## config.mk

```make
export PLATFORM = asap7
export DESIGN_NAME = i2c_init_sequencer
export DESIGN_NICKNAME = d
export VERILOG_FILES = /design/src/rtl/i2c_pkg.sv /design/src/rtl/i2c_init_sequencer.sv
export SDC_FILE = /design/constraint.sdc
export NUM_CORES = 1
export LEC_CHECK = 0
export ABC_AREA = 1
export BUFFER_PORTS_ARGS = -buffer_cell BUFx3_ASAP7_75t_R
export CAP_MARGIN = 20
export CORE_MARGIN = 2.5
export CORE_UTILIZATION = 55
export CORNER = WC
export CTS_BUF_LIST = BUFx8_ASAP7_75t_R
export CTS_CLUSTER_SIZE = 28
export DETAILED_ROUTE_END_ITERATION = 16
export PLACE_DENSITY = 0.88
export SLEW_MARGIN = 20
export SYNTH_ARGS = -nofsm -noshare
export SYNTH_HDL_FRONTEND = slang
export SYNTH_SLANG_ARGS = --single-unit
```

## constraint.sdc

```tcl
# times in ps, capacitances in fF
create_clock -name clk -period 480 [get_ports clk]
set_input_delay 48 -clock clk [delete_from_list [all_inputs] [get_ports clk]]
set_output_delay 48 -clock clk [all_outputs]
set_load 2 [all_outputs]
```

## src/rtl/i2c_pkg.sv

```systemverilog
// Shared types and constants for the I2C register-initialisation sequencer.
package i2c_pkg;

    typedef enum logic [3:0] {
        S_IDLE,
        S_FETCH,
        S_DECODE,
        S_SEND_ADDR,
        S_SEND_REG,
        S_SEND_VAL,
        S_DELAY,
        S_GAP,
        S_NEXT,
        S_DONE,
        S_FAIL
    } state_t;

    // Register field value that turns a table entry into a timed delay
    localparam logic [7:0] DELAY_REG = 8'hFF;
    // R/W bit appended to the 7-bit device address (write)
    localparam logic       I2C_WR    = 1'b0;

    // Table entry layout: {reg, val}
    localparam int REG_MSB = 15;
    localparam int REG_LSB = 8;
    localparam int VAL_MSB = 7;
    localparam int VAL_LSB = 0;

    // Default sensor bring-up table, entry 0 in the least significant word
    localparam logic [255:0] DEFAULT_TABLE = {
        16'hFF00, 16'hFF00, 16'h5480, 16'h535E,
        16'h5222, 16'h5100, 16'h5080, 16'h4F80,
        16'h1414, 16'h3A04, 16'h4010, 16'h3E00,
        16'h0C00, 16'h1101, 16'hFF04, 16'h1280
    };

endpackage

```

## src/rtl/i2c_init_sequencer.sv

```systemverilog
// Walks a register table and issues one I2C write {DEV_ADDR+W, reg, val} per
// entry through a byte-level master, with NACK retry and timed delay entries.
module i2c_init_sequencer
    import i2c_pkg::*;
#(
    parameter logic [6:0] DEV_ADDR    = 7'h21,
    parameter int         NUM_ENTRIES = 16,
    parameter int         TBL_AW      = 4,
    parameter int         MAX_RETRY   = 3,
    parameter int         GAP_CYCLES  = 64,
    parameter int         DELAY_UNIT  = 256
) (
    input  logic              clk,
    input  logic              rst_n,
    input  logic              start,
    output logic [TBL_AW-1:0] tbl_addr,
    input  logic [15:0]       tbl_data,
    output logic              m_req,
    output logic              m_start,
    output logic              m_stop,
    output logic [7:0]        m_byte,
    input  logic              m_ack,
    input  logic              m_nack,
    output logic              busy,
    output logic              done,
    output logic              error,
    output logic [TBL_AW-1:0] err_index
);

    localparam int DCNT_W = 8 + $clog2(DELAY_UNIT);
    localparam int RTY_W  = $clog2(MAX_RETRY + 2);
    localparam int GCNT_W = $clog2(GAP_CYCLES + 1);
    localparam logic [TBL_AW-1:0] LAST_IDX = TBL_AW'(NUM_ENTRIES - 1);

    state_t            state, state_d;
    logic [TBL_AW-1:0] index, index_d;
    logic [RTY_W-1:0]  retry, retry_d, retry_inc;
    logic [15:0]       ent, ent_d;
    logic [DCNT_W-1:0] dcnt, dcnt_d;
    logic [GCNT_W-1:0] gcnt, gcnt_d;
    logic              ok, ok_d;

    logic              m_req_d, m_start_d, m_stop_d;
    logic [7:0]        m_byte_d;
    logic              busy_d, done_d, error_d;
    logic [TBL_AW-1:0] err_index_d;

    // Responses only count while a byte is actually outstanding
    logic resp, resp_nack;
    assign resp      = m_req & (m_ack | m_nack);
    assign resp_nack = m_req & m_nack;
    assign retry_inc = retry + RTY_W'(1);

    // State, datapath and registered outputs
    always_ff @(posedge clk or negedge rst_n) begin
        if (!rst_n) begin
            state     <= S_IDLE;
            index     <= '0;
            retry     <= '0;
            ent       <= '0;
            dcnt      <= '0;
            gcnt      <= '0;
            ok        <= 1'b0;
            tbl_addr  <= '0;
            m_req     <= 1'b0;
            m_start   <= 1'b0;
            m_stop    <= 1'b0;
            m_byte    <= '0;
            busy      <= 1'b0;
            done      <= 1'b0;
            error     <= 1'b0;
            err_index <= '0;
        end else begin
            state     <= state_d;
            index     <= index_d;
            retry     <= retry_d;
            ent       <= ent_d;
            dcnt      <= dcnt_d;
            gcnt      <= gcnt_d;
            ok        <= ok_d;
            tbl_addr  <= index_d;
            m_req     <= m_req_d;
            m_start   <= m_start_d;
            m_stop    <= m_stop_d;
            m_byte    <= m_byte_d;
            busy      <= busy_d;
            done      <= done_d;
            error     <= error_d;
            err_index <= err_index_d;
        end
    end

    // Next-state and datapath updates
    always_comb begin
        state_d = state;
        index_d = index;
        retry_d = retry;
        ent_d   = ent;
        dcnt_d  = dcnt;
        gcnt_d  = gcnt;
        ok_d    = ok;
        case (state)
            S_IDLE: begin
                if (start) begin
                    state_d = S_FETCH;
                    index_d = '0;
                    retry_d = '0;
                end
            end
            S_FETCH: state_d = S_DECODE;
            S_DECODE: begin
                ent_d = tbl_data;
                if (tbl_data[REG_MSB:REG_LSB] == DELAY_REG) begin
                    if (tbl_data[VAL_MSB:VAL_LSB] == '0) begin
                        state_d = S_NEXT;
                    end else begin
                        dcnt_d  = DCNT_W'(tbl_data[VAL_MSB:VAL_LSB]) * DCNT_W'(DELAY_UNIT);
                        state_d = S_DELAY;
                    end
                end else begin
                    state_d = S_SEND_ADDR;
                end
            end
            S_SEND_ADDR, S_SEND_REG, S_SEND_VAL: begin
                // NACK wins over a simultaneous ACK
                if (resp_nack) begin
                    retry_d = retry_inc;
                    if (retry_inc <= RTY_W'(MAX_RETRY)) begin
                        ok_d    = 1'b0;
                        gcnt_d  = GCNT_W'(GAP_CYCLES);
                        state_d = S_GAP;
                    end else begin
                        state_d = S_FAIL;
                    end
                end else if (resp) begin
                    case (state)
                        S_SEND_ADDR: state_d = S_SEND_REG;
                        S_SEND_REG:  state_d = S_SEND_VAL;
                        default: begin
                            ok_d    = 1'b1;
                            gcnt_d  = GCNT_W'(GAP_CYCLES);
                            state_d = S_GAP;
                        end
                    endcase
                end
            end
            S_DELAY: begin
                if (dcnt <= DCNT_W'(1)) state_d = S_NEXT;
                else                    dcnt_d  = dcnt - DCNT_W'(1);
            end
            S_GAP: begin
                if (gcnt <= GCNT_W'(1)) state_d = ok ? S_NEXT : S_FETCH;
                else                    gcnt_d  = gcnt - GCNT_W'(1);
            end
            S_NEXT: begin
                retry_d = '0;
                if (index == LAST_IDX) begin
                    state_d = S_DONE;
                end else begin
                    index_d = index + TBL_AW'(1);
                    state_d = S_FETCH;
                end
            end
            S_DONE, S_FAIL: state_d = S_IDLE;
            default:        state_d = S_IDLE;
        endcase
    end

    // Output values for the next cycle; m_req drops for one cycle after each response
    always_comb begin
        m_req_d     = 1'b0;
        m_start_d   = 1'b0;
        m_stop_d    = 1'b0;
        m_byte_d    = '0;
        case (state_d)
            S_SEND_ADDR: begin
                m_req_d   = ~resp;
                m_start_d = 1'b1;
                m_byte_d  = {DEV_ADDR, I2C_WR};
            end
            S_SEND_REG: begin
                m_req_d  = ~resp;
                m_byte_d = ent_d[REG_MSB:REG_LSB];
            end
            S_SEND_VAL: begin
                m_req_d  = ~resp;
                m_stop_d = 1'b1;
                m_byte_d = ent_d[VAL_MSB:VAL_LSB];
            end
            default: ;
        endcase
        busy_d      = !(state_d inside {S_IDLE, S_DONE, S_FAIL});
        done_d      = (state_d == S_DONE);
        error_d     = error;
        err_index_d = err_index;
        if (state == S_IDLE && start) begin
            error_d     = 1'b0;
            err_index_d = '0;
        end
        if (state_d == S_FAIL) begin
            error_d     = 1'b1;
            err_index_d = index;
        end
    end

endmodule
```

==> metrics, run 1 <==
clock tree from TritonCTS done; cell area after synthesis 61.50 µm²; area share of and/or/nand/nor cells after synthesis 27.95%; Syn Inst Count 460; xor and xnor fraction of the mapped netlist area 1.043%; GP Congestion 0.5634; highest attainable clock frequency 2098 MHz; site row count 38; average size of a mapped cell 0.1337 µm²; Least-Margin Pin Slew 199.4 ps; area grow syn2layout 20.03%; post-synthesis share of cell area spent on full adders, half adders and majority gates 0%; # H-tree levels 3; final instance count without filler cells 674; RSZ-0062 raised after global routing true; worst min-delay path class input pin to flip-flop; insertion delay to the later sink of the worst-skew pair 76 ps; CP endpoint kind flip-flop; proportion of layout cells with a drive suffix above 1 27.09%; synth unique cells 31; power per cell area 10000 mW/mm²; Data required, critical path 526 ps; relative slew slack 37.70%; register clock-pin slew on the reported worst setup and hold paths 23 ps; number of top-level design ports 43; Core Footprint 108.0 µm²; vias in the first global route 4004; via count of the routed design 4240; die area 242.5 µm²; post-DP HPWL 930.3 µm; synthesis-stage register bit count 69; First DRT Iteration DRCs 99; total clock buffers created by CTS 9; number of fillers in the final layout 512; Min-Delay Path Depth 3; Lkg Pwr 767.8 nW; Max-Cap Viols 0; largest net degree at the start of global routing 43; startpoint-to-endpoint class of the critical path flip-flop to flip-flop; status completed; detailed-router iteration count before antenna repair 4; largest fanout of any net on the critical path 11; number of buffers on the longest clock path 2; cell at the root of the clock tree BUFx8_ASAP7_75t_R; wire length reported by the detailed router 1.171 mm; total count of hold-check failures in the final report 0; net count of the finished layout 614; final max-slew violation count 0; warnings from Yosys 1; width of the die 15.57 µm; number of instances in the placed design 649; count of cells along the worst register-to-register path 8; global-route usage over all layers 5.942%; clk_skew 3.894 ps; largest voltage drop on the vdd net 5.287 mV; main combinational cell family by area after synthesis simple AND/OR/NAND/NOR gates; commonest cells after routing, fill and taps aside DFFASRHQNx1_ASAP7_75t_R, TIEHIx1_ASAP7_75t_R, INVx1_ASAP7_75t_R; power consumption 0.7385 mW; crit start category flip-flop; IO buf count 42; number of antenna-violating nets in the routed design 0; overall overflow remaining after global route 0; sequential-to-total area share from yosys stat 42.53%; area fraction in compound gates after synthesis 18.37%; crit path DAT 523 ps; count of inserted antenna diode cells 0; final count of negative-setup-slack endpoints 0; effective utilization at floorplan 56.92%; portion of the clock cycle consumed by the worst path in the final layout 99.28%; minimum clock period 476.6 ps; via density per instance 6.291; Remaining DRCs 0; # clock sinks 69; global-route wire length before repair 1.902 mm; DR WL/cell 1.737 µm; height of the chip 15.57 µm
==> Yosys cell counts (all sizes together) <==
master | n | area [µm²]
OAI21 | 24 | 2.799
OR3 | 5 | 0.4374
AOI211 | 2 | 0.3499
AO32 | 6 | 0.6998
TIEHI | 1 | 0.04374
NAND2 | 70 | 6.532
DFFASRHQN | 69 | 26.16
AOI21 | 20 | 2.333
AOI22 | 2 | 0.2916
NOR3 | 5 | 0.8019
NOR2 | 55 | 4.986
NAND3 | 9 | 1.575
OA21 | 11 | 1.123
OAI22 | 2 | 0.2916
AND3 | 8 | 0.6998
BUF | 32 | 2.887
AO21 | 39 | 3.412
XNOR2 | 2 | 0.3208
AND4 | 2 | 0.2041
INV | 73 | 3.281
XOR2 | 2 | 0.3208
AND2 | 21 | 1.954
==> cell type report <==
cell class | count | area [µm²] | share of cell area (%)
sequential | 69 | 26.16 | 35.43
multi-input combinational | 285 | 29.58 | 40.08
timing repair buffer | 86 | 7.173 | 9.718
inverter | 73 | 3.353 | 4.543
tie | 69 | 3.018 | 4.088
clock inverter | 6 | 0.5686 | 0.7703
clock buffer | 10 | 1.750 | 2.370
tap | 76 | 2.216 | 3.002
==> sequential cells by signal, summed over array words and instances (netlist names), 3 cells and up <==
| signal | cells |
|---|---|
| retry | 3 |
| err_index | 4 |
| ent | 16 |
| dcnt | 16 |
| gcnt | 7 |
| m_byte | 8 |
| state | 4 |
| index | 4 |
==> metrics by stage <==
stage | util [%] | hold WS, ps | cell area [µm²] | setup TNS [ps] | worst slack (ps)
CTS | 67.58 | 3.020 | 73.02 | 0 | 0.7376
global placement | 65.14 | 86.42 | 70.38 | 0 | 2.041
finish | 68.33 | 5.172 | 73.82 | 0 | 3.434
floorplan | - | 19.75 | 64.69 | -30.65 | -6.100
global route | 68.33 | 4.016 | 73.82 | -127.5 | -14.98
detailed placement | 65.14 | 87.31 | 70.38 | -43.33 | -9.578
==> path summary, 6_finish.rpt <==
path | start | slack [ps] | to
setup / recovery | state[0]$_DFF_PN0_ | 3 | dcnt[11]$_DFFE_PN0P_
hold / removal | tbl_data[4] | 5 | dcnt[12]$_DFFE_PN0P_
setup reg to reg | state[0]$_DFF_PN0_ | 3 | dcnt[11]$_DFFE_PN0P_
hold reg to reg | retry[1]$_DFFE_PN0P_ | 87 | retry[1]$_DFFE_PN0P_
max in group asynchronous | rst_n | 341 | dcnt[12]$_DFFE_PN0P_
min in group asynchronous | rst_n | 5 | err_index[0]$_DFFE_PN0P_
==> critical path: stages, from the launching register on <==
cell and delay, ps:
DFFASRHQNx1_ASAP7_75t_R 120, AND2x2_ASAP7_75t_R 60, NAND3x2_ASAP7_75t_R 38, INVx3_ASAP7_75t_R 26
NAND2x1_ASAP7_75t_R 28, AND4x2_ASAP7_75t_R 66, BUFx6f_ASAP7_75t_R 41, AO21x1_ASAP7_75t_R 32
OA21x2_ASAP7_75t_R 31
==> routing by layer <==
metal	global-route usage [%]	up-vias	routed length [µm]
M5	2.368	0	51
M2	11.88	2328	379
M4	1.669	46	116
M3	12.81	239	624
M7	0	-	0
M6	0	0	0
M1	-	1627	-
==> power by group <==
part | leakage (nW) | switching [mW] | internal (mW) | total [mW]
combinational | 578 | 0.232 | 0.175 | 0.407
sequential | 147 | 0.0336 | 0.183 | 0.217
clock | 42.6 | 0.0537 | 0.0609 | 0.115
total | 768 | 0.319 | 0.419 | 0.738
==> cells by family after synthesis <==
logic type,after synthesis
and+or+nand+nor,175
AOI/OAI and AO/OA,106
buffers and inverters,105
DFF,69
xor gates and xnor gates,4
other,1
==> repair_timing <==
item | CTS | global route
hold buffers | 0 | 0
hold endpoints to repair | 0 | 0
gates resized for setup | 3 | 12
pin swaps | 2 | 10
setup buffers | 3 | 6
setup endpoints to repair | 14 | 24
No activity file was read; power rests on OpenSTA's default activity.
==> run 2, diff against run 1 <==
--- a/config.mk
+++ b/config.mk
@@ -8,6 +8,7 @@
 export ABC_AREA = 1
 export BUFFER_PORTS_ARGS = -buffer_cell BUFx3_ASAP7_75t_R
 export CAP_MARGIN = 20
+export CORE_ASPECT_RATIO = 1.75
 export CORE_MARGIN = 2.5
 export CORE_UTILIZATION = 55
 export CORNER = WC
==> metrics, run 2 (synthesized netlist as in run 1, its figures left out) <==
GP Congestion 0.5812; Remaining DRCs 0; site row count 51; clk_skew 4.510 ps; status finished, violations left; register clock-pin slew on the reported worst setup and hold paths 23 ps; width of the die 12.99 µm; largest net degree at the start of global routing 43; number of buffers on the longest clock path 2; number of top-level design ports 43; via density per instance 5.920; wire length reported by the detailed router 1.204 mm; Core Footprint 109.3 µm²; minimum clock period 480.0 ps; vias in the first global route 4154; number of instances in the placed design 675; highest attainable clock frequency 2083 MHz; critical register-to-register path endpoint dcnt[11]$_DFFE_PN0P_; M3 Routed Length 711 µm; Data required, critical path 527 ps; height of the chip 18.99 µm; crit path DAT 527 ps; count of cells along the worst register-to-register path 8; biggest regs dcnt x16, ent x16, m_byte x8; RSZ-0062 raised after global routing true; count of inserted antenna diode cells 0; post-DP HPWL 996 µm; portion of the clock cycle consumed by the worst path in the final layout 100.0%; final instance count without filler cells 697; clock tree from TritonCTS done; power per cell area 9840 mW/mm²; First DRT Iteration DRCs 105; relative slew slack 35.92%; detailed-routing wirelength on M2 349 µm; power consumption 0.7300 mW; die area 246.7 µm²; violated checks negative setup slack; # H-tree levels 3; CP endpoint kind flip-flop; detailed-router iteration count before antenna repair 4; total clock buffers created by CTS 9; IO buf count 42; DR WL/cell 1.727 µm; number of antenna-violating nets in the routed design 0; total count of hold-check failures in the final report 0; # clock sinks 69; largest voltage drop on the vdd net 3.531 mV; final max-slew violation count 0; Reg2Reg Launch Point state[3]$_DFF_PN0_; overall overflow remaining after global route 0; startpoint-to-endpoint class of the critical path flip-flop to flip-flop; total M4 wirelength after detailed routing 83 µm; commonest cells after routing, fill and taps aside DFFASRHQNx1_ASAP7_75t_R, TIEHIx1_ASAP7_75t_R, INVx1_ASAP7_75t_R; via count of the routed design 4126; global-route wire length before repair 1.980 mm; effective utilization at floorplan 56.26%; area grow syn2layout 20.63%; largest fanout of any net on the critical path 11; worst min-delay path class input pin to async pin; Max-Cap Viols 0; crit start category flip-flop; net count of the finished layout 611; flop2flop setup slack -0.04 ps; global-route usage over all layers 6.124%; insertion delay to the later sink of the worst-skew pair 76 ps; proportion of layout cells with a drive suffix above 1 26.22%; Least-Margin Pin Slew 205.1 ps; Lkg Pwr 750.4 nW; worst setup margin -0.04119 ps; final count of negative-setup-slack endpoints 1; cell at the root of the clock tree BUFx8_ASAP7_75t_R
## run 2: cell types whose count changed in the layout (fill, tap and decap cells not counted), sizes merged
cell / before / now
BUF: 96 / 92
CKINVDC: 0 / 1
## run 2: layout make-up
| cell class | instances | area (µm²) |
|---|---|---|
| sequential | 69 | 26.16 |
| inverter | 73 | 3.353 |
| clock buffer | 9 | 1.575 |
| tap | 102 | 2.974 |
| fill | 551 | 35.12 |
| tie | 69 | 3.018 |
| clock inverter | 7 | 0.8019 |
| timing repair buffer | 83 | 6.926 |
| multi-input combinational | 285 | 29.38 |
## run 2: worst max path at each step
stage | slack [ps] | depth (start not counted) | startpoint | to
floorplan | -6 | 11 | state[3]$_DFF_PN0_ | m_byte[4]$_DFF_PN0_
global placement | 6 | 11 | state[1]$_DFF_PN0_ | m_byte[4]$_DFF_PN0_
detailed placement | -2 | 10 | state[1]$_DFF_PN0_ | m_byte[6]$_DFF_PN0_
CTS | 0.8 | 11 | state[3]$_DFF_PN0_ | m_byte[4]$_DFF_PN0_
global route | -16 | 12 | state[3]$_DFF_PN0_ | m_byte[6]$_DFF_PN0_
finish | -0.04 | 8 | state[3]$_DFF_PN0_ | dcnt[11]$_DFFE_PN0P_
## run 2: repair_timing
| action | in CTS | in global routing |
|---|---|---|
| pin swaps | 0 | 9 |
| endpoints found under the setup margin | 7 | 26 |
| cloned | 0 | 0 |
| gates resized for setup | 2 | 5 |
| hold buffers | 0 | 0 |
| setup buffers | 2 | 4 |
## run 2: power breakdown
group | internal, mW | switching, mW | leakage [nW] | total [mW]
combinational | 0.172 | 0.231 | 565 | 0.404
clock | 0.0554 | 0.0537 | 39.0 | 0.109
sequential | 0.183 | 0.0329 | 147 | 0.217
total | 0.411 | 0.318 | 750 | 0.730
## run 2: layer usage
layer / share of wire, % / track usage, %
M2: 29 / 10.79
M3: 59 / 14.50
M5: 4.9 / 2.595
M6: 0 / 0
M4: 6.9 / 1.402
M7: 0 / 0
## run 2: metrics by stage
| stage | util, % | cell area (µm²) | setup WS, ps | hold slack (ps) | TNS, ps |
|---|---|---|---|---|---|
| after detailed placement | 65.12 | 71.18 | -2.330 | 88.44 | -5.398 |
| after global placement | 65.12 | 71.18 | 5.726 | 86.08 | 0 |
| final | 67.87 | 74.18 | -0.04119 | 0.9580 | -0.04119 |
| after global routing | 67.87 | 74.18 | -15.61 | 2.509 | -193.6 |
| after floorplan | - | 64.69 | -6.100 | 19.75 | -30.65 |
| after CTS | 67.49 | 73.77 | 0.8217 | 3.361 | 0 |
## run 2: worst max-delay path: stages, from the launching register on
cell	delay [ps]
DFFASRHQNx1_ASAP7_75t_R	122
AND2x2_ASAP7_75t_R	58
NAND3x2_ASAP7_75t_R	37
INVx3_ASAP7_75t_R	32
NAND2x1_ASAP7_75t_R	29
AND4x1_ASAP7_75t_R	64
BUFx6f_ASAP7_75t_R	45
AO21x1_ASAP7_75t_R	31
OA21x2_ASAP7_75t_R	31
==> run 3, diff against run 2 <==
--- a/config.mk
+++ b/config.mk
@@ -10,12 +10,12 @@
 export CAP_MARGIN = 20
 export CORE_ASPECT_RATIO = 1.75
 export CORE_MARGIN = 2.5
-export CORE_UTILIZATION = 55
+export CORE_UTILIZATION = 50
 export CORNER = WC
 export CTS_BUF_LIST = BUFx8_ASAP7_75t_R
 export CTS_CLUSTER_SIZE = 28
 export DETAILED_ROUTE_END_ITERATION = 16
-export PLACE_DENSITY = 0.88
+export PLACE_DENSITY = 0.82
 export SLEW_MARGIN = 20
 export SYNTH_ARGS = -nofsm -noshare
 export SYNTH_HDL_FRONTEND = slang
==> metrics, run 3 (synthesized netlist as in run 1, its figures left out) <==
worst min-delay path class input pin to flip-flop; clock share of power 14.8%; global-route wire length before repair 1.979 mm; First DRT Iteration DRCs 91; portion of the clock cycle consumed by the worst path in the final layout 100.2%; post-placement setup slack -6.155 ps; DR WL/cell 1.760 µm; status finished, violations left; critical path's largest stage delay 124 ps; largest voltage drop on the vdd net 3.282 mV; total count of hold-check failures in the final report 0; internal power 0.4261 mW; Min-Delay Path Depth 3; GP Congestion 0.5761; worst setup margin -1.085 ps; register clock-pin slew on the reported worst setup and hold paths 23 ps; final count of negative-setup-slack endpoints 2; critical register-to-register path endpoint m_byte[7]$_DFF_PN0_; insertion delay to the later sink of the worst-skew pair 76 ps; overall overflow remaining after global route 0; cell at the slowest stage of the critical path DFFASRHQNx1_ASAP7_75t_R; Worst Hold Path EP dcnt[12]$_DFFE_PN0P_; power per cell area 9931 mW/mm²; final instance area 75.15 µm²; highest attainable clock frequency 2079 MHz; Lkg Pwr 781.8 nW; post-DP HPWL 996.7 µm; wire length reported by the detailed router 1.246 mm; via count of the routed design 4197; IO buf count 42; launch instance of the worst min-delay path tbl_data[4]; # clock sinks 69; power consumption 0.7462 mW; hold_ws 5.848 ps; net count of the finished layout 618; effective utilization at floorplan 51.68%; crit path DAT 527 ps; Switching Power 0.3193 mW; vias in the first global route 4125; Max-Cap Viols 0; die area 263.2 µm²; switch share 42.79%; largest net degree at the start of global routing 47; Least-Margin Pin Slew 222.6 ps; Core Footprint 119.0 µm²; CP endpoint kind flip-flop; number of top-level design ports 43; site row count 53; # H-tree levels 3; detailed-router iteration count before antenna repair 4; commonest cells after routing, fill and taps aside DFFASRHQNx1_ASAP7_75t_R, TIEHIx1_ASAP7_75t_R, INVx1_ASAP7_75t_R; Data required, critical path 526 ps; crit start category flip-flop; count of inserted antenna diode cells 0; biggest regs dcnt x16, ent x16, m_byte x8; final max-slew violation count 0; proportion of layout cells with a drive suffix above 1 27.41%; global-route usage over all layers 5.799%; flop2flop setup slack -1 ps; Reg2Reg Launch Point state[1]$_DFF_PN0_; number of antenna-violating nets in the routed design 0; largest fanout of any net on the critical path 6; relative slew slack 30.43%; width of the die 13.38 µm; clk_skew 4.368 ps; height of the chip 19.67 µm; number of buffers on the longest clock path 2; Logic pwr share 56.2%; setup total negative slack -2.106 ps; cell-by-cell listing of the critical path NAND2x1, BUFx3, NOR2x1, AND2x2, AO21x1, NOR2x1, NAND2x2, NOR2x2, AND2x4, NAND2x1, NAND2x2; clock tree from TritonCTS done; via density per instance 5.928; area grow syn2layout 22.19%; startpoint-to-endpoint class of the critical path flip-flop to flip-flop; cell at the root of the clock tree BUFx8_ASAP7_75t_R; count of cells along the worst register-to-register path 11; RSZ-0062 raised after global routing true; share of power burned in registers 29.0%; Remaining DRCs 0; violated checks negative setup slack; total clock buffers created by CTS 9; Placed Area 71.44 µm²; minimum clock period 481.1 ps
[run 3: changes by cell type in the layout (fill, tap and decap cells not counted), sizes merged]
cell | before | now
BUF | 92 | 100
CKINVDC | 1 | 0
[run 3: final cells by class]
class	count	area [µm²]
timing repair buffer	90	7.698
multi-input combinational	285	29.57
inverter	73	3.397
clock inverter	6	0.4666
tie	69	3.018
tap	106	3.091
sequential	69	26.16
clock buffer	10	1.750
fill	602	43.86
[run 3: worst max-delay path by stage]
stage / startpoint / endpoint / slack, ps / cells past startpoint
2_1_floorplan: state[3]$_DFF_PN0_ / m_byte[4]$_DFF_PN0_ / -6 / 11
3_3_place_gp: state[3]$_DFF_PN0_ / busy$_DFF_PN0_ / 5 / 7
3_5_place_dp: state[1]$_DFF_PN0_ / gcnt[2]$_DFFE_PN0P_ / -6 / 10
4_1_cts: state[1]$_DFF_PN0_ / gcnt[2]$_DFFE_PN0P_ / -0.001 / 10
5_1_grt: state[1]$_DFF_PN0_ / m_byte[3]$_DFF_PN0_ / -15 / 11
6_report: state[1]$_DFF_PN0_ / m_byte[7]$_DFF_PN0_ / -1 / 11
[run 3: timing repair]
| action | in CTS | in global routing |
|---|---|---|
| pin swaps | 0 | 7 |
| gates resized for setup | 4 | 17 |
| hold buffers | 0 | 0 |
| setup buffers | 4 | 7 |
| setup endpoints to repair | 10 | 23 |
[run 3: routing by layer]
metal	up-vias	routed length (µm)	GRT usage, %
M1	1635	-	-
M2	2302	351	9.462
M3	202	744	14.47
M4	58	95	1.639
M5	0	55	2.005
M6	0	0	0
M7	-	0	0
[run 3: metrics by stage]
stage,util (%),instances
floorplan,-,528
global placement,60.03,681
detailed placement,60.03,681
CTS,62.34,701
global route,63.15,708
finish,63.15,708
[run 3: power by group through the flow]
| stage | logic (mW) | clock network, mW | registers (mW) |
|---|---|---|---|
| 6_report | 0.419 | 0.110 | 0.216 |
| 5_1_grt | 0.439 | 0.115 | 0.220 |
| 4_1_cts | 0.405 | 0.111 | 0.217 |
| 3_5_place_dp | 0.397 | 0 | 0.219 |
| 3_3_place_gp | 0.390 | 0 | 0.218 |
| 2_1_floorplan | 0.352 | 0 | 0.218 |
[run 3: critical path: cells and delay by family (launching register included)]
family | cells | cell delay, ps
simple gates | 9 | 251
flops | 1 | 124
buf+inv | 1 | 38
compound gates | 1 | 36
